This run uses the IHP SG13G2 PDK with a modified .lib file. The gates' delay, capacitance and power values were changed, so the results differ from those of the original IHP SG13G2. The other PDK files (.lef, .gds, wire RC) are unchanged.

### src/rtl/proc_pkg.sv
// rtl/proc_pkg.sv - shared run-control types and program entry points
package proc_pkg;

    typedef enum logic [1:0] {
        IDLE = 2'd0,
        RUN  = 2'd1,
        DONE = 2'd2
    } run_fsm_t;

    typedef logic [1:0] prog_sel_t;

    // PC entry points: select 0/2 park at PROG1_ENTRY, 1/3 at PROG23_ENTRY
    localparam int PROG1_ENTRY  = -1;
    localparam int PROG23_ENTRY = 106;

endpackage

### src/rtl/sat_counter.sv
// rtl/sat_counter.sv - saturating up-counter with synchronous clear and enable
// Ports: CLK clock; clr synchronous clear (wins over en); en count enable;
//        count current value, holds at all-ones.
module sat_counter #(
    parameter int CNT_W = 16
) (
    input  logic             CLK,
    input  logic             clr,
    input  logic             en,
    output logic [CNT_W-1:0] count
);

    always_ff @(posedge CLK) begin
        if (clr) begin
            count <= '0;
        end else if (en && (count != {CNT_W{1'b1}})) begin
            count <= count + 1'b1;
        end
    end

endmodule

### src/rtl/run_sequencer.sv
// rtl/run_sequencer.sv - run-control sequencer ahead of the program counter
// Ports: CLK, reset (sync, active-high); start, halt requests;
//        state program select to PC; pc_reset PC park; run processor enable;
//        done completion pulse; timeout sticky limit flag; cycle_count run length.
module run_sequencer
    import proc_pkg::*;
#(
    parameter int               CNT_W   = 16,
    parameter logic [CNT_W-1:0] TIMEOUT = {CNT_W{1'b1}}
) (
    input  logic             CLK,
    input  logic             reset,
    input  logic             start,
    input  logic             halt,
    output prog_sel_t        state,
    output logic             pc_reset,
    output logic             run,
    output logic             done,
    output logic             timeout,
    output logic [CNT_W-1:0] cycle_count
);

    run_fsm_t  fsm;
    run_fsm_t  fsm_nxt;
    prog_sel_t state_nxt;
    logic      timeout_nxt;
    logic      cnt_clr;
    logic      cnt_en;
    logic      limit_hit;

    // Compare against TIMEOUT-1 so the count lands exactly on TIMEOUT at exit.
    assign limit_hit = (TIMEOUT != '0) && (cycle_count == (TIMEOUT - 1'b1));

    always_comb begin
        fsm_nxt     = fsm;
        state_nxt   = state;
        timeout_nxt = timeout;
        cnt_clr     = 1'b0;
        cnt_en      = 1'b0;
        case (fsm)
            IDLE: begin
                if (start) begin
                    fsm_nxt     = RUN;
                    cnt_clr     = 1'b1;
                    timeout_nxt = 1'b0;
                end
            end
            RUN: begin
                cnt_en = 1'b1;
                // Halt takes priority over a coincident limit hit.
                if (halt) begin
                    fsm_nxt = DONE;
                end else if (limit_hit) begin
                    fsm_nxt     = DONE;
                    timeout_nxt = 1'b1;
                end
            end
            DONE: begin
                fsm_nxt   = IDLE;
                state_nxt = state + 2'd1;
            end
            default: begin
                fsm_nxt = IDLE;
            end
        endcase
    end

    always_ff @(posedge CLK) begin
        if (reset) begin
            fsm     <= IDLE;
            state   <= '0;
            timeout <= 1'b0;
        end else begin
            fsm     <= fsm_nxt;
            state   <= state_nxt;
            timeout <= timeout_nxt;
        end
    end

    sat_counter #(
        .CNT_W (CNT_W)
    ) u_cycle_counter (
        .CLK   (CLK),
        .clr   (reset | cnt_clr),
        .en    (cnt_en),
        .count (cycle_count)
    );

    // PC is held parked in every non-RUN cycle so it keeps reloading the entry.
    assign pc_reset = (fsm != RUN);
    assign run      = (fsm == RUN);
    assign done     = (fsm == DONE);

endmodule

### config.mk
export PLATFORM = ihp-sg13g2
export DESIGN_NAME = run_sequencer
export DESIGN_NICKNAME = d
export VERILOG_FILES = /design/src/rtl/proc_pkg.sv /design/src/rtl/sat_counter.sv /design/src/rtl/run_sequencer.sv
export SDC_FILE = /design/constraint.sdc
export NUM_CORES = 1
export LEC_CHECK = 0
export ABC_AREA = 0
export CAP_MARGIN = 20
export CORE_MARGIN = 20
export CORE_UTILIZATION = 35
export DETAILED_ROUTE_END_ITERATION = 12
export DONT_BUFFER_PORTS = 1
export GPL_TIMING_DRIVEN = 0
export HOLD_SLACK_MARGIN = 0.08
export LIB_FILES = /design/modified/sg13g2_stdcell_typ_1p20V_25C.lib
export SLEW_MARGIN = 20
export SYNTH_ARGS = -nofsm -noshare
export SYNTH_HDL_FRONTEND = slang
export SYNTH_SLANG_ARGS = --single-unit
### constraint.sdc
create_clock -name CLK -period 2.1 [get_ports CLK]
set_clock_uncertainty 0.05 [all_clocks]
set_input_delay 0.42 -clock CLK [delete_from_list [all_inputs] [get_ports CLK]]
set_output_delay 0.42 -clock CLK [all_outputs]
set_load 0.01 [all_outputs]
### ihp-sg13g2_excerpts/config.mk
# From ihp-sg13g2/config.mk (excerpt)
# A value set with ?= is a default, which the design's own settings replace.
export DONT_USE_CELLS += \
sg13g2_lgcp_1 \
sg13g2_sighold \
sg13g2_slgcp_1 \
sg13g2_dfrbp_2
export IO_PLACER_V ?= Metal2
export IO_PLACER_H ?= Metal3
export MIN_ROUTING_LAYER    ?= Metal2
export MAX_ROUTING_LAYER    ?= Metal5
### ihp-sg13g2_excerpts/tech.lef
# From ihp-sg13g2/lef/sg13g2_tech.lef (excerpt)
LAYER Metal2
  TYPE ROUTING ;
  DIRECTION VERTICAL ;
  PITCH 0.48 ;
  WIDTH 0.20 ;
END Metal2
LAYER Metal3
  TYPE ROUTING ;
  DIRECTION HORIZONTAL ;
  PITCH 0.42 ;
  WIDTH 0.20 ;
END Metal3
LAYER Metal4
  TYPE ROUTING ;
  DIRECTION VERTICAL ;
  PITCH 0.48 ;
  WIDTH 0.20 ;
END Metal4
LAYER Metal5
  TYPE ROUTING ;
  DIRECTION HORIZONTAL ;
  PITCH 0.42 ;
  WIDTH 0.20 ;
END Metal5
# From ihp-sg13g2/lef/sg13g2_stdcell.lef (excerpt)
SITE CoreSite
  CLASS CORE ;
  SIZE 0.48 BY 3.78 ;
END CoreSite
### ihp-sg13g2_excerpts/setRC.tcl
# From ihp-sg13g2/setRC.tcl (excerpt)
# Resistance in kohm and capacitance in pF, per um of wire. Final timing uses extracted values instead.
set_layer_rc -layer Metal2 -resistance 2.53519E-03 -capacitance 1.69121E-04
set_layer_rc -layer Metal3 -resistance 1.54329E-03 -capacitance 1.82832E-04
set_layer_rc -layer Metal4 -resistance 6.31424E-04 -capacitance 1.66454E-04
set_layer_rc -layer Metal5 -resistance 6.84051E-04 -capacitance 8.57431E-05
set_wire_rc -signal -resistance 2.07259E-03 -capacitance 1.73072E-04
set_wire_rc -clock -resistance 2.48603E-03 -capacitance 1.44812E-04
### ihp-sg13g2_excerpts/modified/cells.lib
/* Modified .lib (not the original IHP SG13G2 values) */
/* An excerpt, not the whole library; the values are the modified ones that the flow read. It holds,
   for a selection of cell families, the type with the most total area after synthesis of run 1.
   Some cells of the worst setup path after layout of run 1 are included. Some of that path's arcs
   have their delay table, with only the index points near the path's slews and loads. The other
   tables are samples, cut to their first index points. Everything else is left out. */
/* /design/modified/sg13g2_stdcell_typ_1p20V_25C.lib (modified) */
library (sg13g2_stdcell_typ_1p20V_25C) {
  delay_model : table_lookup;
  capacitive_load_unit (1,pf);
  leakage_power_unit : "1pW";
  time_unit : "1ns";
  voltage_unit : "1V";
  nom_voltage : 1.2;
  power_lut_template (POWER_7x7ds1) {
    variable_1 : input_transition_time;
    variable_2 : total_output_net_capacitance;
  }
  lu_table_template (TIMING_DELAY_7x7ds1) {
    variable_1 : input_net_transition;
    variable_2 : total_output_net_capacitance;
  }
  power_lut_template (passive_POWER_7x1ds1) {
    variable_1 : input_transition_time;
  }
  cell (sg13g2_a21oi_1) {
    area : 9.072;
    cell_leakage_power : 111.043;
    pin (Y) {
      direction : "output";
      function : "!((A1*A2)+B1)";
      timing () {
        related_pin : "A1";
        timing_sense : negative_unate;
        timing_type : combinational;
        cell_fall (TIMING_DELAY_7x7ds1) {
          index_1 ("0.174, 0.3294");
          index_2 ("0.001, 0.0234, 0.039");
          values ( \
            "0.0946843, 0.232427, 0.306763", \
            "0.122216, 0.29621, 0.382794" \
          );
        }
      }
      internal_power () {
        related_pin : "B1";
        rise_power (POWER_7x7ds1) {
          index_1 ("0.0186, 0.0966, 0.174");
          index_2 ("0.001, 0.0234, 0.039");
          values ( \
            "0.00145515, 0.00174549, 0.00171871", \
            "0.00141658, 0.00158401, 0.00161517", \
            "0.00151651, 0.00153434, 0.00157295" \
          );
        }
      }
    }
    pin (A1) {
      direction : "input";
      capacitance : 0.00370712;
      rise_capacitance : 0.00367268;
      fall_capacitance : 0.00374156;
    }
    pin (A2) {
      direction : "input";
      capacitance : 0.00375087;
      rise_capacitance : 0.00380786;
      fall_capacitance : 0.00369389;
    }
    pin (B1) {
      direction : "input";
      capacitance : 0.0035403;
      rise_capacitance : 0.00362702;
      fall_capacitance : 0.00345358;
    }
  }
  cell (sg13g2_and2_1) {
    area : 9.072;
    cell_leakage_power : 147.243;
    pin (X) {
      direction : "output";
      function : "(A*B)";
      timing () {
        related_pin : "A";
        timing_sense : positive_unate;
        timing_type : combinational;
        cell_rise (TIMING_DELAY_7x7ds1) {
          index_1 ("0.0186, 0.0966, 0.174");
          index_2 ("0.001, 0.0234");
          values ( \
            "0.0822089, 0.167502", \
            "0.122124, 0.208624", \
            "0.148318, 0.235842" \
          );
        }
      }
    }
    pin (A) {
      direction : "input";
      capacitance : 0.0022883;
      rise_capacitance : 0.00228993;
      fall_capacitance : 0.00228667;
    }
    pin (B) {
      direction : "input";
      capacitance : 0.00228251;
      rise_capacitance : 0.00233055;
      fall_capacitance : 0.00223447;
    }
  }
  cell (sg13g2_buf_1) {
    area : 7.2576;
    pin (X) {
      direction : "output";
      function : "A";
      timing () {
        related_pin : "A";
        timing_sense : positive_unate;
        timing_type : combinational;
        cell_fall (TIMING_DELAY_7x7ds1) {
          index_1 ("0.0186, 0.0966");
          index_2 ("0.001, 0.0234, 0.039");
          values ( \
            "0.102235, 0.209309, 0.276982", \
            "0.165834, 0.275744, 0.343545" \
          );
        }
      }
    }
    pin (A) {
      direction : "input";
      capacitance : 0.00194652;
      rise_capacitance : 0.00197175;
      fall_capacitance : 0.00192128;
    }
  }
  cell (sg13g2_buf_2) {
    area : 9.072;
    cell_leakage_power : 108.927;
    pin (X) {
      direction : "output";
      function : "A";
    }
    pin (A) {
      direction : "input";
      capacitance : 0.00225256;
      rise_capacitance : 0.00229018;
      fall_capacitance : 0.00221495;
    }
  }
  cell (sg13g2_dfrbpq_1) {
    area : 48.9888;
    cell_leakage_power : 326.73;
    pin (Q) {
      direction : "output";
      function : "IQ";
    }
    pin (CLK) {
      direction : "input";
      capacitance : 0.00279738;
      rise_capacitance : 0.00299904;
      fall_capacitance : 0.0025621;
      internal_power () {
        rise_power (passive_POWER_7x1ds1) {
          index_1 ("0.0186, 0.0966");
          values ( \
            "0.00839557, 0.00810198" \
          );
        }
      }
    }
    pin (D) {
      direction : "input";
      capacitance : 0.00143382;
      rise_capacitance : 0.00142363;
      fall_capacitance : 0.00144402;
    }
    pin (RESET_B) {
      direction : "input";
      capacitance : 0.00513753;
      rise_capacitance : 0.00514756;
      fall_capacitance : 0.00512916;
    }
    ff (IQ,IQN) {
      clear : "RESET_B'";
      clocked_on : "CLK";
      next_state : "D";
    }
  }
  cell (sg13g2_dfrbpq_2) {
    area : 50.8032;
    pin (Q) {
      direction : "output";
      function : "IQ";
      timing () {
        related_pin : "CLK";
        timing_sense : non_unate;
        timing_type : rising_edge;
        cell_rise (TIMING_DELAY_7x7ds1) {
          index_1 ("0.0186, 0.0966");
          index_2 ("0.001, 0.0468, 0.078");
          values ( \
            "0.247869, 0.354083, 0.41855", \
            "0.303441, 0.409642, 0.47406" \
          );
        }
      }
    }
    pin (CLK) {
      direction : "input";
      capacitance : 0.00280685;
      rise_capacitance : 0.00300886;
      fall_capacitance : 0.00257117;
    }
    pin (D) {
      direction : "input";
      capacitance : 0.00143751;
      rise_capacitance : 0.00142746;
      fall_capacitance : 0.00144757;
    }
    pin (RESET_B) {
      direction : "input";
      capacitance : 0.00518203;
      rise_capacitance : 0.00519249;
      fall_capacitance : 0.00517331;
    }
    ff (IQ,IQN) {
      clear : "RESET_B'";
      clocked_on : "CLK";
      next_state : "D";
    }
  }
  cell (sg13g2_inv_1) {
    area : 5.4432;
    cell_leakage_power : 43.4722;
    pin (Y) {
      direction : "output";
      function : "!(A)";
      timing () {
        related_pin : "A";
        timing_sense : negative_unate;
        timing_type : combinational;
        cell_rise (TIMING_DELAY_7x7ds1) {
          index_1 ("0.0186, 0.0966");
          index_2 ("0.001, 0.0234");
          values ( \
            "0.0388673, 0.160455", \
            "0.0752851, 0.240746" \
          );
        }
      }
    }
    pin (A) {
      direction : "input";
      capacitance : 0.0031542;
      rise_capacitance : 0.00321112;
      fall_capacitance : 0.00309728;
    }
  }
  cell (sg13g2_mux2_1) {
    area : 18.144;
    cell_leakage_power : 155.194;
    pin (X) {
      direction : "output";
      function : "(!S*A0)+(S*A1)";
      timing () {
        related_pin : "A0";
        timing_sense : positive_unate;
        timing_type : combinational;
        cell_rise (TIMING_DELAY_7x7ds1) {
          index_1 ("0.0186, 0.0966, 0.174");
          index_2 ("0.001, 0.0234");
          values ( \
            "0.136862, 0.2592", \
            "0.198384, 0.321299", \
            "0.240249, 0.364711" \
          );
        }
      }
    }
    pin (A0) {
      direction : "input";
      capacitance : 0.00255811;
      rise_capacitance : 0.00259717;
      fall_capacitance : 0.00251903;
    }
    pin (A1) {
      direction : "input";
      capacitance : 0.00265384;
      rise_capacitance : 0.00269275;
      fall_capacitance : 0.00261493;
    }
    pin (S) {
      direction : "input";
      capacitance : 0.00464629;
      rise_capacitance : 0.00468886;
      fall_capacitance : 0.00460371;
    }
  }
  cell (sg13g2_nand2_1) {
    area : 7.2576;
    cell_leakage_power : 51.9972;
    pin (Y) {
      direction : "output";
      function : "!(A*B)";
    }
    pin (A) {
      direction : "input";
      capacitance : 0.00256848;
      rise_capacitance : 0.0026056;
      fall_capacitance : 0.00253136;
    }
    pin (B) {
      direction : "input";
      capacitance : 0.00265053;
      rise_capacitance : 0.00275547;
      fall_capacitance : 0.00254558;
    }
  }
  cell (sg13g2_nand4_1) {
    area : 10.8864;
    pin (Y) {
      direction : "output";
      function : "!(A*B*C*D)";
      timing () {
        related_pin : "B";
        timing_sense : negative_unate;
        timing_type : combinational;
        cell_fall (TIMING_DELAY_7x7ds1) {
          index_1 ("0.0966, 0.174");
          index_2 ("0.001, 0.0234");
          values ( \
            "0.131091, 0.379654", \
            "0.155974, 0.420653" \
          );
        }
      }
    }
    pin (A) {
      direction : "input";
      capacitance : 0.00255522;
      rise_capacitance : 0.0025832;
      fall_capacitance : 0.00252723;
    }
    pin (B) {
      direction : "input";
      capacitance : 0.0026792;
      rise_capacitance : 0.00276521;
      fall_capacitance : 0.00259318;
    }
    pin (C) {
      direction : "input";
      capacitance : 0.00269587;
      rise_capacitance : 0.00279319;
      fall_capacitance : 0.00259855;
    }
    pin (D) {
      direction : "input";
      capacitance : 0.00266941;
      rise_capacitance : 0.00277793;
      fall_capacitance : 0.0025609;
    }
  }
  cell (sg13g2_nor2_1) {
    area : 7.2576;
    cell_leakage_power : 80.4358;
    pin (Y) {
      direction : "output";
      function : "!(A+B)";
      timing () {
        related_pin : "A";
        timing_sense : negative_unate;
        timing_type : combinational;
        cell_rise (TIMING_DELAY_7x7ds1) {
          index_1 ("0.0186, 0.0966, 0.174");
          index_2 ("0.001, 0.0234, 0.039");
          values ( \
            "0.069214, 0.285313, 0.433448", \
            "0.108257, 0.336666, 0.4853", \
            "0.129472, 0.381473, 0.532003" \
          );
        }
      }
      internal_power () {
        related_pin : "B";
        rise_power (POWER_7x7ds1) {
          index_1 ("0.0186, 0.0966");
          index_2 ("0.001, 0.0234");
          values ( \
            "0.0015888, 0.00188597", \
            "0.00152947, 0.00170581" \
          );
        }
      }
    }
    pin (A) {
      direction : "input";
      capacitance : 0.00334475;
      rise_capacitance : 0.0033134;
      fall_capacitance : 0.0033761;
    }
    pin (B) {
      direction : "input";
      capacitance : 0.00321097;
      rise_capacitance : 0.00329205;
      fall_capacitance : 0.00312987;
    }
  }
  cell (sg13g2_o21ai_1) {
    area : 9.072;
    cell_leakage_power : 92.4472;
    pin (Y) {
      direction : "output";
      function : "!((A1+A2)*B1)";
      timing () {
        related_pin : "A2";
        timing_sense : negative_unate;
        timing_type : combinational;
        cell_rise (TIMING_DELAY_7x7ds1) {
          index_1 ("0.0966, 0.174");
          index_2 ("0.001, 0.0234");
          values ( \
            "0.161731, 0.463665", \
            "0.199717, 0.527703" \
          );
        }
      }
    }
    pin (A1) {
      direction : "input";
      capacitance : 0.00394471;
      rise_capacitance : 0.00405309;
      fall_capacitance : 0.00383634;
    }
    pin (A2) {
      direction : "input";
      capacitance : 0.0039085;
      rise_capacitance : 0.00412722;
      fall_capacitance : 0.00368978;
    }
    pin (B1) {
      direction : "input";
      capacitance : 0.00375527;
      rise_capacitance : 0.00386056;
      fall_capacitance : 0.00364998;
    }
  }
  cell (sg13g2_or4_1) {
    area : 14.5152;
    cell_leakage_power : 105.493;
    pin (X) {
      direction : "output";
      function : "(A+B+C+D)";
      timing () {
        related_pin : "C";
        timing_sense : positive_unate;
        timing_type : combinational;
        cell_fall (TIMING_DELAY_7x7ds1) {
          index_1 ("0.0186, 0.0966");
          index_2 ("0.001, 0.0234");
          values ( \
            "0.254344, 0.386902", \
            "0.293553, 0.427089" \
          );
        }
      }
    }
    pin (A) {
      direction : "input";
      capacitance : 0.00307954;
      rise_capacitance : 0.00309521;
      fall_capacitance : 0.00306387;
    }
    pin (B) {
      direction : "input";
      capacitance : 0.00297161;
      rise_capacitance : 0.00301338;
      fall_capacitance : 0.00292985;
    }
    pin (C) {
      direction : "input";
      capacitance : 0.00293262;
      rise_capacitance : 0.00299329;
      fall_capacitance : 0.00287197;
    }
    pin (D) {
      direction : "input";
      capacitance : 0.00283493;
      rise_capacitance : 0.00295902;
      fall_capacitance : 0.00271083;
    }
  }
  cell (sg13g2_tiehi) {
    area : 7.2576;
    cell_leakage_power : 48.7755;
    pin (L_HI) {
      direction : "output";
      function : "1";
    }
  }
  cell (sg13g2_xnor2_1) {
    area : 14.5152;
    cell_leakage_power : 114.913;
    pin (Y) {
      direction : "output";
      function : "!(A^B)";
      timing () {
        related_pin : "A";
        timing_sense : non_unate;
        timing_type : combinational;
        cell_rise (TIMING_DELAY_7x7ds1) {
          index_1 ("0.0186, 0.0966, 0.174");
          index_2 ("0.001, 0.0234");
          values ( \
            "0.103897, 0.356053", \
            "0.156501, 0.417494", \
            "0.18918, 0.470561" \
          );
        }
      }
    }
    pin (A) {
      direction : "input";
      capacitance : 0.00550935;
      rise_capacitance : 0.00554188;
      fall_capacitance : 0.00547683;
    }
    pin (B) {
      direction : "input";
      capacitance : 0.00498654;
      rise_capacitance : 0.00500742;
      fall_capacitance : 0.00496567;
    }
  }
}
# results with the modified .lib
---- Word-level counts from Yosys, hierarchy flattened ----
Index checks and enable logic that the tools add are counted.
storage, ports and cells
  flip-flop bits (word level) ............. 21
  input port bits ......................... 4
  output and inout bits ................... 22
  word-level logic and storage cells ...... 32
cells by class
  $add $sub $neg .......................... 2
  equal/unequal tests ..................... 9
  multiplexer cells ....................... 11
  bitwise logic cells ..................... 1
  reduce and logical (&&, ||, !) cells .... 5
operators by type and width
  cell                                                                    number
  16-bit by 1-bit adder with 16-bit output (second input constant)        1
  16-bit equality test (second input constant)                            1
  16-bit != test (second input constant)                                  1
  1-bit two-way mux                                                       6
  2-bit two-way mux                                                       3
  2-bit by 1-bit != test with 1-bit output (second input constant)        2
  2-bit != test (second input constant)                                   2
  2-bit one-hot mux with 2 select lines                                   1
  4-bit AND reduction                                                     1
  3-bit by 2-bit != test with 1-bit output (second input constant)        1
  2-bit by 1-bit adder with 2-bit output (second input constant)          1
  2-bit by 1-bit equality test with 1-bit output (second input constant)  1
  2-bit equality test (second input constant)                             1
  2-bit logical NOT                                                       1
  1-bit one-hot mux with 2 select lines                                   1
  2-bit AND reduction                                                     1
  2-bit nonzero test                                                      1
  1-bit logical AND                                                       1
  1-bit OR                                                                1

---- Longest topological paths before layout ----
Gate-level depths: netlist of run 1.
  word-level depth ........................ 4
  depth in mapped cells ................... 6
  gate-level depth less buffers ........... 4

---- Cells and area by module ----
From an unflattened synthesis of run 1, not the netlist that was laid out.
unflattened totals
  cell total of the unflattened synthesis .. 129
  area, all modules ....................... 2079.3 µm²
by module, submodules not included
  module         times used  cells an instance  area each (µm²)  seq. area each (µm²)
  sat_counter    1           96                 1571.3           783.8
  run_sequencer  1           33                 508.0            244.9

---- Least setup slack after synthesis of run 1 ----
Ideal clock, no wire load.
  path type ............................... register to register
  start point ............................. register u_cycle_counter.count[2]
  end point ............................... register u_cycle_counter.count[12]
  setup time .............................. 0.195 ns
  arrival time ............................ 1.716 ns
  data required time ...................... 1.855 ns
  setup slack ............................. 0.139 ns
  stages on the path, launching flop included .. 7
  buffers on the path ..................... 2
  period minus slack after synthesis ...... 1.961 ns
  cell sequence ........................... dfrbpq_1 nand3_1 buf_2 or2_1 buf_2 nor4_1 mux2_1
between the ends
  cells in the longest elaborated chain, start to end .. 2
  elaborated cells between the ends (all ways) .. 3
  those cells by class .................... 1 x add/sub; 1 x eq/ne; 1 x reduce/logical
RTL lines
  element                                                                           RTL line           source
  start: declaration                                                                sat_counter.sv:10  output logic [CNT_W-1:0] count
  start signal: assignment                                                          sat_counter.sv:17  count <= count + 1'b1;
  branches (longest 2 deep; another with 16-bit by 1-bit adder with 16-bit output)  n/a
Parallel ways; which one is timed is not known.
A chain may end at the register's enable or synchronous reset.

---- Worst setup path in the final report of run 1 ----
  start point ............................. register u_cycle_counter.count[4]
  end point ............................... register u_cycle_counter.count[11]
Same word-level chain as after synthesis.

---- Use of the excerpt's cells after synthesis of run 1 ----
instances and area
  cell type                      number  area of all instances (µm²)
  dfrbpq_1                       21      1028.8
  nor2_1                         18      130.6
  a21oi_1                        12      108.9
  mux2_1                         5       90.7
  o21ai_1                        7       63.5
  and2_1                         6       54.4
  inv_1                          10      54.4
  nand2_1                        7       50.8
  buf_2                          4       36.3
  or4_1                          2       29.0
  nand4_1                        2       21.8
  xnor2_1                        1       14.5
  tiehi                          1       7.3
  types not in the excerpt (14)  33      379.2
  all cells                      129     2070.2

---- Worst setup path after layout of run 1, arc by arc ----
Extracted parasitics: loads include the wires, and delays are computed at the effective capacitance, not at the whole load.
start of the path
  path type ............................... register to register
  launch clock arrival .................... 0.4038 ns
arc by arc
  cell type  arc       edge in and out  input wire delay (ns)  input slew (ns)  output load (pF)  arc delay (ns)
  dfrbpq_2   CLK -> Q  rise -> rise     0.0000                 0.0872           0.0396            0.3858
  nand4_1    B -> Y    rise -> fall     0.0006                 0.1336           0.0128            0.2782
  buf_2      A -> X    fall -> fall     0.0001                 0.2388           0.0137            0.2980
  buf_1      A -> X    fall -> fall     0.0001                 0.0790           0.0098            0.1945
  or4_1      C -> X    fall -> fall     0.0002                 0.0785           0.0153            0.3696
  o21ai_1    A2 -> Y   fall -> rise     0.0003                 0.1270           0.0068            0.2569
  a21oi_1    A1 -> Y   rise -> fall     0.0001                 0.2073           0.0027            0.1119
end of the path
  arrival time ............................ 2.2999 ns
  data required time ...................... 2.2839 ns
  setup slack ............................. -0.0160 ns

# results with the modified .lib
==> flow_summary.ini, run 1 <==
[run_status]
outcome = finished with violations
violations_in_the_final_reports = setup timing

[routing]
metal4RoutedLength_um = 144
via_per_inst = 5.94
drt.antenna.violating_nets = 0
routedWlPerCell_um = 25.4
drc_errors = 0
totalWireLength_mm = 4.45
wl_metal2_mm = 2.52
first_iter_violations = 50
detail_route.first_pass.iterations = 4
route.metal3.wl_mm = 1.78
route.vias.total = 1039

[finish]
n_antenna_cell = 0
filler_cell_count = 328
multiInputGateArea_um2 = 1000
final_layout_size_suffix_gt1_share_pct = 24.6
final_area_um2 = 2630
layoutNonFillerInstCount = 175
final_nets = 178
register_cell_area_after_layout_um2 = 1050
syn2layout_area_growth_pct = 26.9
finish.utilization_pct = 47.9

[worst_setup_path]
crit_buf_inv = 2
worstSetupStartpointType = flip-flop
crit_fanout = 6
worst_path_largest_cell_delay_ps = 390
timing.critical_path.cells = nand4_1, buf_2, buf_1, or4_1, o21ai_1, a21oi_1
rr_startpoint = u_cycle_counter.count[4]
slowest_stage = dfrbpq_2
r2r.worst_path.cells = 6
worstPathRequired_ps = 2280
cell_type_group_with_the_largest_total_delay_on_the_critical_path = simple AND/OR/NAND/NOR gates
cp_data_arrival_time_ps = 2300
critical_path.reg2reg.endpoint = u_cycle_counter.count[11]
critical_path.endpoint_type = flip-flop
worstSetupPathType = flip-flop to flip-flop
reg2reg_setup_slack_ps = -20

[synthesis]
netlist.top_cell.by_area = dfrbpq_1
synth_top_flop_cell = dfrbpq_1
synth.yosys.seq_area_share_pct = 49.7
synth_simple_gate_area_share_pct = 28.4
synth_common_cells = 21 x dfrbpq_1, 18 x nor2_1, 12 x a21oi_1, 10 x inv_1
netlist_top_cells_area = dfrbpq_1 50%, nor2_1 6.3%, a21oi_1 5.3%, mux2_1 4.4%, o21ai_1 3.1%
synth-compound-area-share_pct = 10.3
yosysTopAreaCellShare_pct = 49.7
synth_xor_area_share_pct = 1.40
synth_comb_area_leader = simple AND/OR/NAND/NOR gates
synth.lib_cells_used.distinct = 27
synth.mux.area_fraction_pct = 4.38
synth-warning-count = 1
synth-seq-cells = 21
mappedNetlistArea_um2 = 2070
gate_count_after_technology_mapping = 129
yosys.cell_count.top_type = dfrbpq_1
synthesized_area_divided_by_synthesized_cell_count_um2 = 16.0

[cts]
cts.sink_count = 21
largest_buffer_count_on_any_clock_path = 2
tritoncts_clock_tree = done
cts-buffers-inserted = 5
cts_root_buf = buf_4
clock_latency_of_the_later_clocked_register_in_the_worst_skew_pair_ps = 410
cts.htree.levels = 2
path_clk_slew_ps = 90

[timing]
max_clock_freq_mhz = 473
grt_setup_unrepaired = yes
report.final.slew_viol_count = 0
setup-violations-final = 1
layout_worst_path_cycle_share_pct = 101
final_setup_margin_ps = -16.0
min_period_ps = 2120
tightestPinTransition_ps = 479
fanout_violations = 0
final-hold-violation-count = 0
slew_headroom_pct = 80.9

[floorplanning]
die_height_um = 117
start_util_pct = 37.8
tapcell.inserted = 0
placeableCoreArea_um2 = 5480
design.portCount = 26
die_w_um = 117
core_rows = 19
design.die.area_um2 = 13700

[min_path]
timing.hold.worst.class = input port to flip-flop
hold_end = fsm[1]
hold_path_depth = 2
worst_hold_startpoint = halt

[grt]
grt_pass1_wl_mm = 6.88
grtUsageTotal_pct = 4.57
grt_start_max_net_pins = 9
grt_remaining_overflow = 0
first_global_vias = 995
antenna_found_initial = 0

[placement]
placed_area_um2 = 2240
dpl.cell_count = 153
place_hpwl_mm = 3.05
dp_worst_setup_slack_ps = -512
globalplace.congestion = 0.501
count_of_input_and_output_buffers = 0

[power_and_ir_drop]
leakage_nw = 154
max-vdd-ir-drop_mv = 2.64
power_density_nw_per_um2 = 240

[run]
maxCapViolations = 0
==> registers in the layout, indices dropped and copies added (netlist names) <==
register,count
timeout,1
u_cycle_counter.count,16
state,2
fsm,2
==> worst register-to-register path, stage by stage, from the launching register on <==
cell and delay, ps:
dfrbpq_2 390, nand4_1 280, buf_2 300, buf_1 190
or4_1 370, o21ai_1 260, a21oi_1 110
==> layout by cell type, fill, tap and decap left out, drive strengths merged <==
master / instances
xor2: 1
inv: 13
nand3: 4
nor4: 6
nand4: 2
and2: 6
a21oi: 12
buf: 27
nor3: 7
mux2: 5
xnor2: 1
nand2: 7
nand2b: 3
nor2: 18
or4: 2
dfrbpq: 21
o21ai: 7
a21o: 2
a221oi: 1
dlygate4sd3: 1
nor2b: 3
nand3b: 2
or2: 2
or3: 1
tiehi: 21
==> how the worst max path moves through the flow <==
stage                                    from                   endpoint  cells past startpoint
finish               u_cycle_counter.count[4]  u_cycle_counter.count[11]                      6
global route         u_cycle_counter.count[4]  u_cycle_counter.count[10]                      6
CTS                 u_cycle_counter.count[11]   u_cycle_counter.count[6]                      6
detailed placement  u_cycle_counter.count[11]   u_cycle_counter.count[3]                      6
global placement     u_cycle_counter.count[2]  u_cycle_counter.count[14]                      6
floorplan            u_cycle_counter.count[2]  u_cycle_counter.count[12]                      6
==> power by group <==
part	total [mW]	internal (mW)	switching, mW
logic	0.0298	0.00807	0.0217
clock network	0.186	0.0918	0.0943
registers	0.414	0.410	0.00388
total	0.630	0.510	0.120
==> final cells by class <==
type,instances,area share [%]
timing repair buffer,21,9.25
clock buffer,5,2.76
multi-input combinational,92,38.1
buffer,2,1.24
clock inverter,3,0.622
sequential,21,40.1
tie,21,5.80
inverter,10,2.07
==> per-layer routing <==
metal,track usage [%],vias to the layer above,share of wire [%]
Metal1,-,526,-
Metal2,12.7,479,57
Metal3,6.36,34,40
Metal4,0.0344,0,3.2
Metal5,0,-,0
==> per-stage QoR <==
stage | setup TNS [ps] | hold slack (ps) | total power, mW
floorplan | 0 | 386 | 0.439
global route | -722 | 96.0 | 0.652
finish | -16.0 | 119 | 0.630
global placement | -305 | 433 | 0.445
CTS | 0 | 89.1 | 0.632
detailed placement | -5090 | 461 | 0.447
==> logic make-up (layout without fill, tap and decap cells) <==
logic type | count (synthesis) | count (layout)
other | 1 | 21
xor gates and xnor gates | 2 | 2
AOI/OAI and AO/OA | 22 | 22
DFF | 21 | 21
buffers and inverters | 15 | 41
muxes | 5 | 5
and+or+nand+nor | 63 | 63
==> repair_timing <==
action                     in CTS  in global routing
gates cloned                    0                  0
setup buffers                  13                  5
setup endpoints to repair      19                 17
hold endpoints to repair        3                  0
pin swaps                       8                 16
resized for setup              29                 13
hold buffers                    1                  0
(Power assumes the default switching activity.)
==> inputs of run 2 (changes only) <==
--- a/config.mk
+++ b/config.mk
@@ -7,7 +7,6 @@
 export LEC_CHECK = 0
 export ABC_AREA = 0
 export CAP_MARGIN = 20
-export CORE_MARGIN = 20
 export CORE_UTILIZATION = 35
 export DETAILED_ROUTE_END_ITERATION = 12
 export DONT_BUFFER_PORTS = 1
==> constraint.sdc (replaced) <==
create_clock -name CLK -period 2.04 [get_ports CLK]
set_clock_uncertainty 0.05 [all_clocks]
set_input_delay 0.408 -clock CLK [delete_from_list [all_inputs] [get_ports CLK]]
set_output_delay 0.408 -clock CLK [all_outputs]
set_load 0.01 [all_outputs]
# results with the modified .lib
==> run 2 against run 1 <==
  * The run still ends with setup timing unresolved
  * Total power increased by 2.5%
  * Sequential power increased by 3%
  * First-iteration DRC count increased by 78%
  * Non-clock buffer count increased by 1
  * Clock power about the same
  * Critical path type unchanged
  * Largest cell class unchanged
==> flow_summary.ini, run 2 (same netlist as run 1, synthesis figures left out) <==
[run_status]
outcome = finished with violations
violations_in_the_final_reports = setup timing

[timing]
final_setup_margin_ps = -129
report.final.slew_viol_count = 0
max_clock_freq_mhz = 461
final-hold-violation-count = 0
min_period_ps = 2170
layout_worst_path_cycle_share_pct = 106
fanout_violations = 0
setup-violations-final = 12
slew_headroom_pct = 85.3
grt_setup_unrepaired = yes
tightestPinTransition_ps = 369

[routing]
totalWireLength_mm = 4.06
drt.antenna.violating_nets = 0
drc_errors = 0
detail_route.first_pass.iterations = 4
route.metal3.wl_mm = 1.62
routedWlPerCell_um = 23.1
metal4RoutedLength_um = 168
wl_metal2_mm = 2.28
first_iter_violations = 89
route.vias.total = 1040
via_per_inst = 5.91

[finish]
n_antenna_cell = 0
final_nets = 179
mostFrequentLayoutCells = 21 x tiehi, 15 x nor2_1, 15 x dfrbpq_2
syn2layout_area_growth_pct = 29.6
reg_top3 = u_cycle_counter.count x16, fsm x2, state x2
final_layout_size_suffix_gt1_share_pct = 29.5
mostFrequentLayoutCell = tiehi
largest_register_ffs = 16
finish.utilization_pct = 49.0
filler_cell_count = 319
final_area_um2 = 2680
max_flop_register = u_cycle_counter.count

[floorplanning]
design.die.area_um2 = 12500
die_w_um = 112
core_rows = 19
design.portCount = 26
tapcell.inserted = 0
start_util_pct = 37.8
placeableCoreArea_um2 = 5480
die_height_um = 112

[cts]
clock_latency_of_the_later_clocked_register_in_the_worst_skew_pair_ps = 400
cts.sink_count = 21
tritoncts_clock_tree = done
cts.htree.levels = 2
cts_root_buf = buf_4
cts-buffers-inserted = 5
largest_buffer_count_on_any_clock_path = 2
path_clk_slew_ps = 90

[grt]
first_global_vias = 985
global_route.usage.metal4_pct = 0.116
antenna_found_initial = 0
use_metal2_pct = 12.3
top_usage_layer = Metal2
grt_pass1_wl_mm = 6.32
grt_remaining_overflow = 0
grtUsageTotal_pct = 4.64
grt_start_max_net_pins = 9
grt_use_metal3_pct = 6.84

[worst_setup_path]
worstSetupPathType = flip-flop to flip-flop
worst_path_largest_cell_delay_ps = 380
slowest_stage = dfrbpq_2
worstSetupStartpointType = flip-flop
crit_buf_inv = 2
crit_fanout = 6
cp_data_arrival_time_ps = 2340
cell_type_group_with_the_largest_total_delay_on_the_critical_path = simple AND/OR/NAND/NOR gates
worstPathRequired_ps = 2210
critical_path.endpoint_type = flip-flop
timing.critical_path.cells = nand4_1, buf_2, buf_1, or4_1, o21ai_1, nor2_2

[power_and_ir_drop]
cellInternalPower_mw = 0.526
power_density_nw_per_um2 = 240
switching_power_mw = 0.119
leakage_nw = 154
power.sequential.fraction_pct = 66.0
share_clk_of_total_power_pct = 29.2
switching_share_pct = 18.5
max-vdd-ir-drop_mv = 1.59
share_comb_of_total_power_pct = 4.8

[run]
maxCapViolations = 0

[placement]
count_of_input_and_output_buffers = 0
place_hpwl_mm = 2.87
placed_area_um2 = 2240
globalplace.congestion = 0.474

[min_path]
timing.hold.worst.class = input port to flip-flop
run 2: through the flow:
stage / setup WS [ps] / hold WS (ps) / power, mW / TNS (ps) / std cells
6_report: -129 / 142 / 0.645 / -601 / 176
5_1_grt: -234 / 119 / 0.674 / -2460 / 176
4_1_cts: -25.2 / 82.4 / 0.650 / -54.5 / 174
3_5_place_dp: -642 / 438 / 0.460 / -6260 / 153
3_3_place_gp: -151 / 432 / 0.458 / -657 / 149
2_1_floorplan: 79.2 / 386 / 0.452 / 0 / 149
run 2: worst paths after layout:
kind	start	slack, ps	end	cells past startpoint
max	u_cycle_counter.count[4]	-130	u_cycle_counter.count[10]	6
min	start	140	fsm[0]	2
max reg2reg	u_cycle_counter.count[4]	-130	u_cycle_counter.count[10]	6
min reg2reg	timeout	460	timeout	2
run 2: power by group through the flow:
stage / Combinational [mW] / Clock, mW / Sequential, mW
after floorplan: 0.0181 / 0 / 0.434
after global placement: 0.0228 / 0 / 0.435
after detailed placement: 0.0248 / 0 / 0.435
after CTS: 0.0278 / 0.197 / 0.425
after global routing: 0.0347 / 0.215 / 0.425
final: 0.0311 / 0.188 / 0.426
run 2: repair_timing:
action,in CTS,in global routing
resized for setup,29,16
hold buffers,1,1
hold endpoints to repair,3,1
setup buffers,13,1
pin swaps,11,15
setup endpoints to repair,19,19
run 2: routing by layer:
metal / share of wire (%) / vias up
Metal3: 40 / 38
Metal4: 4.1 / 0
Metal1: - / 533
Metal5: 0 / -
Metal2: 56 / 469
run 2: final cells by class:
cell class | count | area, um^2 | area share [%]
inverters | 10 | 54.4 | 2.03
flip-flops and latches | 21 | 1060 | 39.4
repair buffers | 20 | 230 | 8.59
clock inverters | 3 | 16.3 | 0.609
plain buffers | 4 | 79.8 | 2.97
clock buffers | 5 | 72.6 | 2.70
tie cells | 21 | 152 | 5.68
multi-input cells | 92 | 1020 | 38.1
==> inputs of run 3 (changes only) <==
--- a/config.mk
+++ b/config.mk
@@ -6,7 +6,9 @@
 export NUM_CORES = 1
 export LEC_CHECK = 0
 export ABC_AREA = 0
+export ABC_CLOCK_PERIOD_IN_PS = 2040
 export CAP_MARGIN = 20
+export CORE_MARGIN = 17
 export CORE_UTILIZATION = 35
 export DETAILED_ROUTE_END_ITERATION = 12
 export DONT_BUFFER_PORTS = 1
# results with the modified .lib
==> run 3 against run 2 <==
  * The run now ends clean
  * Sequential share of layout area increased by 1.2 points
  * Non-clock buffer count increased by 1
  * Global-route usage increased by 0.088 points
  * Maximum frequency increased by 6.8%
  * Final cell count increased by 0.57%
  * Critical path type unchanged
==> flow_summary.ini, run 3 (same netlist as run 1, synthesis figures left out) <==
[timing]
max_clock_freq_mhz = 492
final-hold-violation-count = 0
slew_headroom_pct = 86.1
layout_worst_path_cycle_share_pct = 99.5
grt_setup_unrepaired = yes
min_period_ps = 2030
setup-violations-final = 0
fanout_violations = 0
setup-tns-final_ps = 0
tightestPinTransition_ps = 350
report.final.slew_viol_count = 0

[run]
maxCapViolations = 0

[routing]
via_per_inst = 5.54
routedWlPerCell_um = 22.4
drc_errors = 0
drt.antenna.violating_nets = 0
detail_route.first_pass.iterations = 7
totalWireLength_mm = 3.97
first_iter_violations = 62
route.vias.total = 981

[grt]
grt_start_max_net_pins = 9
grtUsageTotal_pct = 4.73
grt_pass1_wl_mm = 6.42
first_global_vias = 1005
grt_remaining_overflow = 0
antenna_found_initial = 0

[floorplanning]
placeableCoreArea_um2 = 5480
design.portCount = 26
start_util_pct = 37.8
core_rows = 19
die_height_um = 111
tapcell.inserted = 0
design.die.area_um2 = 12300
die_w_um = 111

[worst_setup_path]
critical_path.reg2reg.endpoint = u_cycle_counter.count[6]
slowest_stage = nor4_2
crit_fanout = 6
worstSetupStartpointType = flip-flop
worstSetupPathType = flip-flop to flip-flop
timing.critical_path.cells = nand4_1, nor4_2, buf_8, buf_8, nor3_2, mux2_1
worstPathRequired_ps = 2220
critical_path.endpoint_type = flip-flop
cp_data_arrival_time_ps = 2210
worst_path_largest_cell_delay_ps = 390
r2r.worst_path.cells = 6
reg2reg_setup_slack_ps = 9
rr_startpoint = u_cycle_counter.count[4]
critical_path.most_common_cell = buf_8

[run_status]
outcome = finished, final reports clean

[min_path]
worst_hold_startpoint = start
hold_end = fsm[0]
timing.hold.worst.class = input port to flip-flop
hold_path_depth = 2

[placement]
placed_area_um2 = 2240
globalplace.congestion = 0.474
place_hpwl_mm = 2.88
count_of_input_and_output_buffers = 0
dpl.cell_count = 153

[cts]
cts.sink_count = 21
cts.htree.levels = 2
largest_buffer_count_on_any_clock_path = 2
path_clk_slew_ps = 90
cts-buffers-inserted = 5
tritoncts_clock_tree = done
cts_root_buf = buf_4
clock_latency_of_the_later_clocked_register_in_the_worst_skew_pair_ps = 400

[finish]
finish.utilization_pct = 47.6
largest_register_ffs = 16
n_antenna_cell = 0
final_area_um2 = 2610
mostFrequentLayoutCell = tiehi
final_nets = 180
mostFrequentLayoutCells = 21 x tiehi, 17 x nor2_1, 16 x dfrbpq_2
final_layout_size_suffix_gt1_share_pct = 23.7
syn2layout_area_growth_pct = 26.0
max_flop_register = u_cycle_counter.count
layoutNonFillerInstCount = 177
reg_top3 = u_cycle_counter.count x16, fsm x2, state x2

[power_and_ir_drop]
leakage_nw = 153
power_density_nw_per_um2 = 248
max-vdd-ir-drop_mv = 1.75
==> run 3: cell count changes in the layout (fill, tap and decap cells not counted), moves of 2 or more <==
cell / delta
a21oi_1: +2
buf_2: -3
nor2_2: -2
a21oi_2: -2
buf_1: +5
nor2_1: +2
==> run 3: routing by layer <==
layer   vias to the layer above  routed length (um)  track usage (%)
Metal5                        -                  12                0
Metal4                        2                  74                0
Metal3                       20                1600             7.19
Metal2                      427                2280             12.4
Metal1                      532                   -                -
==> run 3: area by class of cell <==
cell class | count | area [um^2]
plain buffers | 2 | 32.7
clock buffers | 5 | 72.6
clock inverters | 3 | 16.3
fillers | 343 | 2870
inverters | 10 | 54.4
multi-input cells | 92 | 982
flip-flops and latches | 21 | 1060
tie cells | 21 | 152
repair buffers | 23 | 241
==> run 3: worst max-delay path by stage <==
stage	start	end
2_1_floorplan	u_cycle_counter.count[2]	u_cycle_counter.count[12]
3_3_place_gp	u_cycle_counter.count[0]	u_cycle_counter.count[14]
3_5_place_dp	u_cycle_counter.count[4]	u_cycle_counter.count[3]
4_1_cts	u_cycle_counter.count[4]	u_cycle_counter.count[12]
5_1_grt	u_cycle_counter.count[4]	u_cycle_counter.count[3]
6_report	u_cycle_counter.count[4]	u_cycle_counter.count[6]
==> run 3: repair_timing <==
action / 4_1_cts / 5_1_grt
hold endpoints to repair: 3 / 1
setup buffers: 13 / 4
hold buffers: 1 / 1
endpoints found under the setup margin: 19 / 18
gates resized for setup: 29 / 10
pin swaps: 12 / 7
==> run 3: worst max-delay path, delay by kind of cell (launching register included) <==
kind,cells,cell delay [ps]
flip-flops,1,380
AND/OR/NAND/NOR,3,700
buffers and inverters,2,480
multiplexers,1,240
==> run 3: per-stage QoR <==
| step | power, mW | setup slack (ps) | hold slack (ps) |
|---|---|---|---|
| finish | 0.646 | 9.34 | 122 |
| global route | 0.674 | -118 | 85.7 |
| CTS | 0.650 | -39.6 | 97.9 |
| detailed placement | 0.460 | -545 | 431 |
| global placement | 0.458 | -137 | 431 |
| floorplan | 0.452 | 79.2 | 386 |
==> run 3: power breakdown <==
part | total, mW | switching (mW) | internal [mW]
Combinational | 0.0307 | 0.0214 | 0.00925
Sequential | 0.426 | 0.00404 | 0.422
Clock | 0.189 | 0.0947 | 0.0945
Total | 0.646 | 0.120 | 0.526
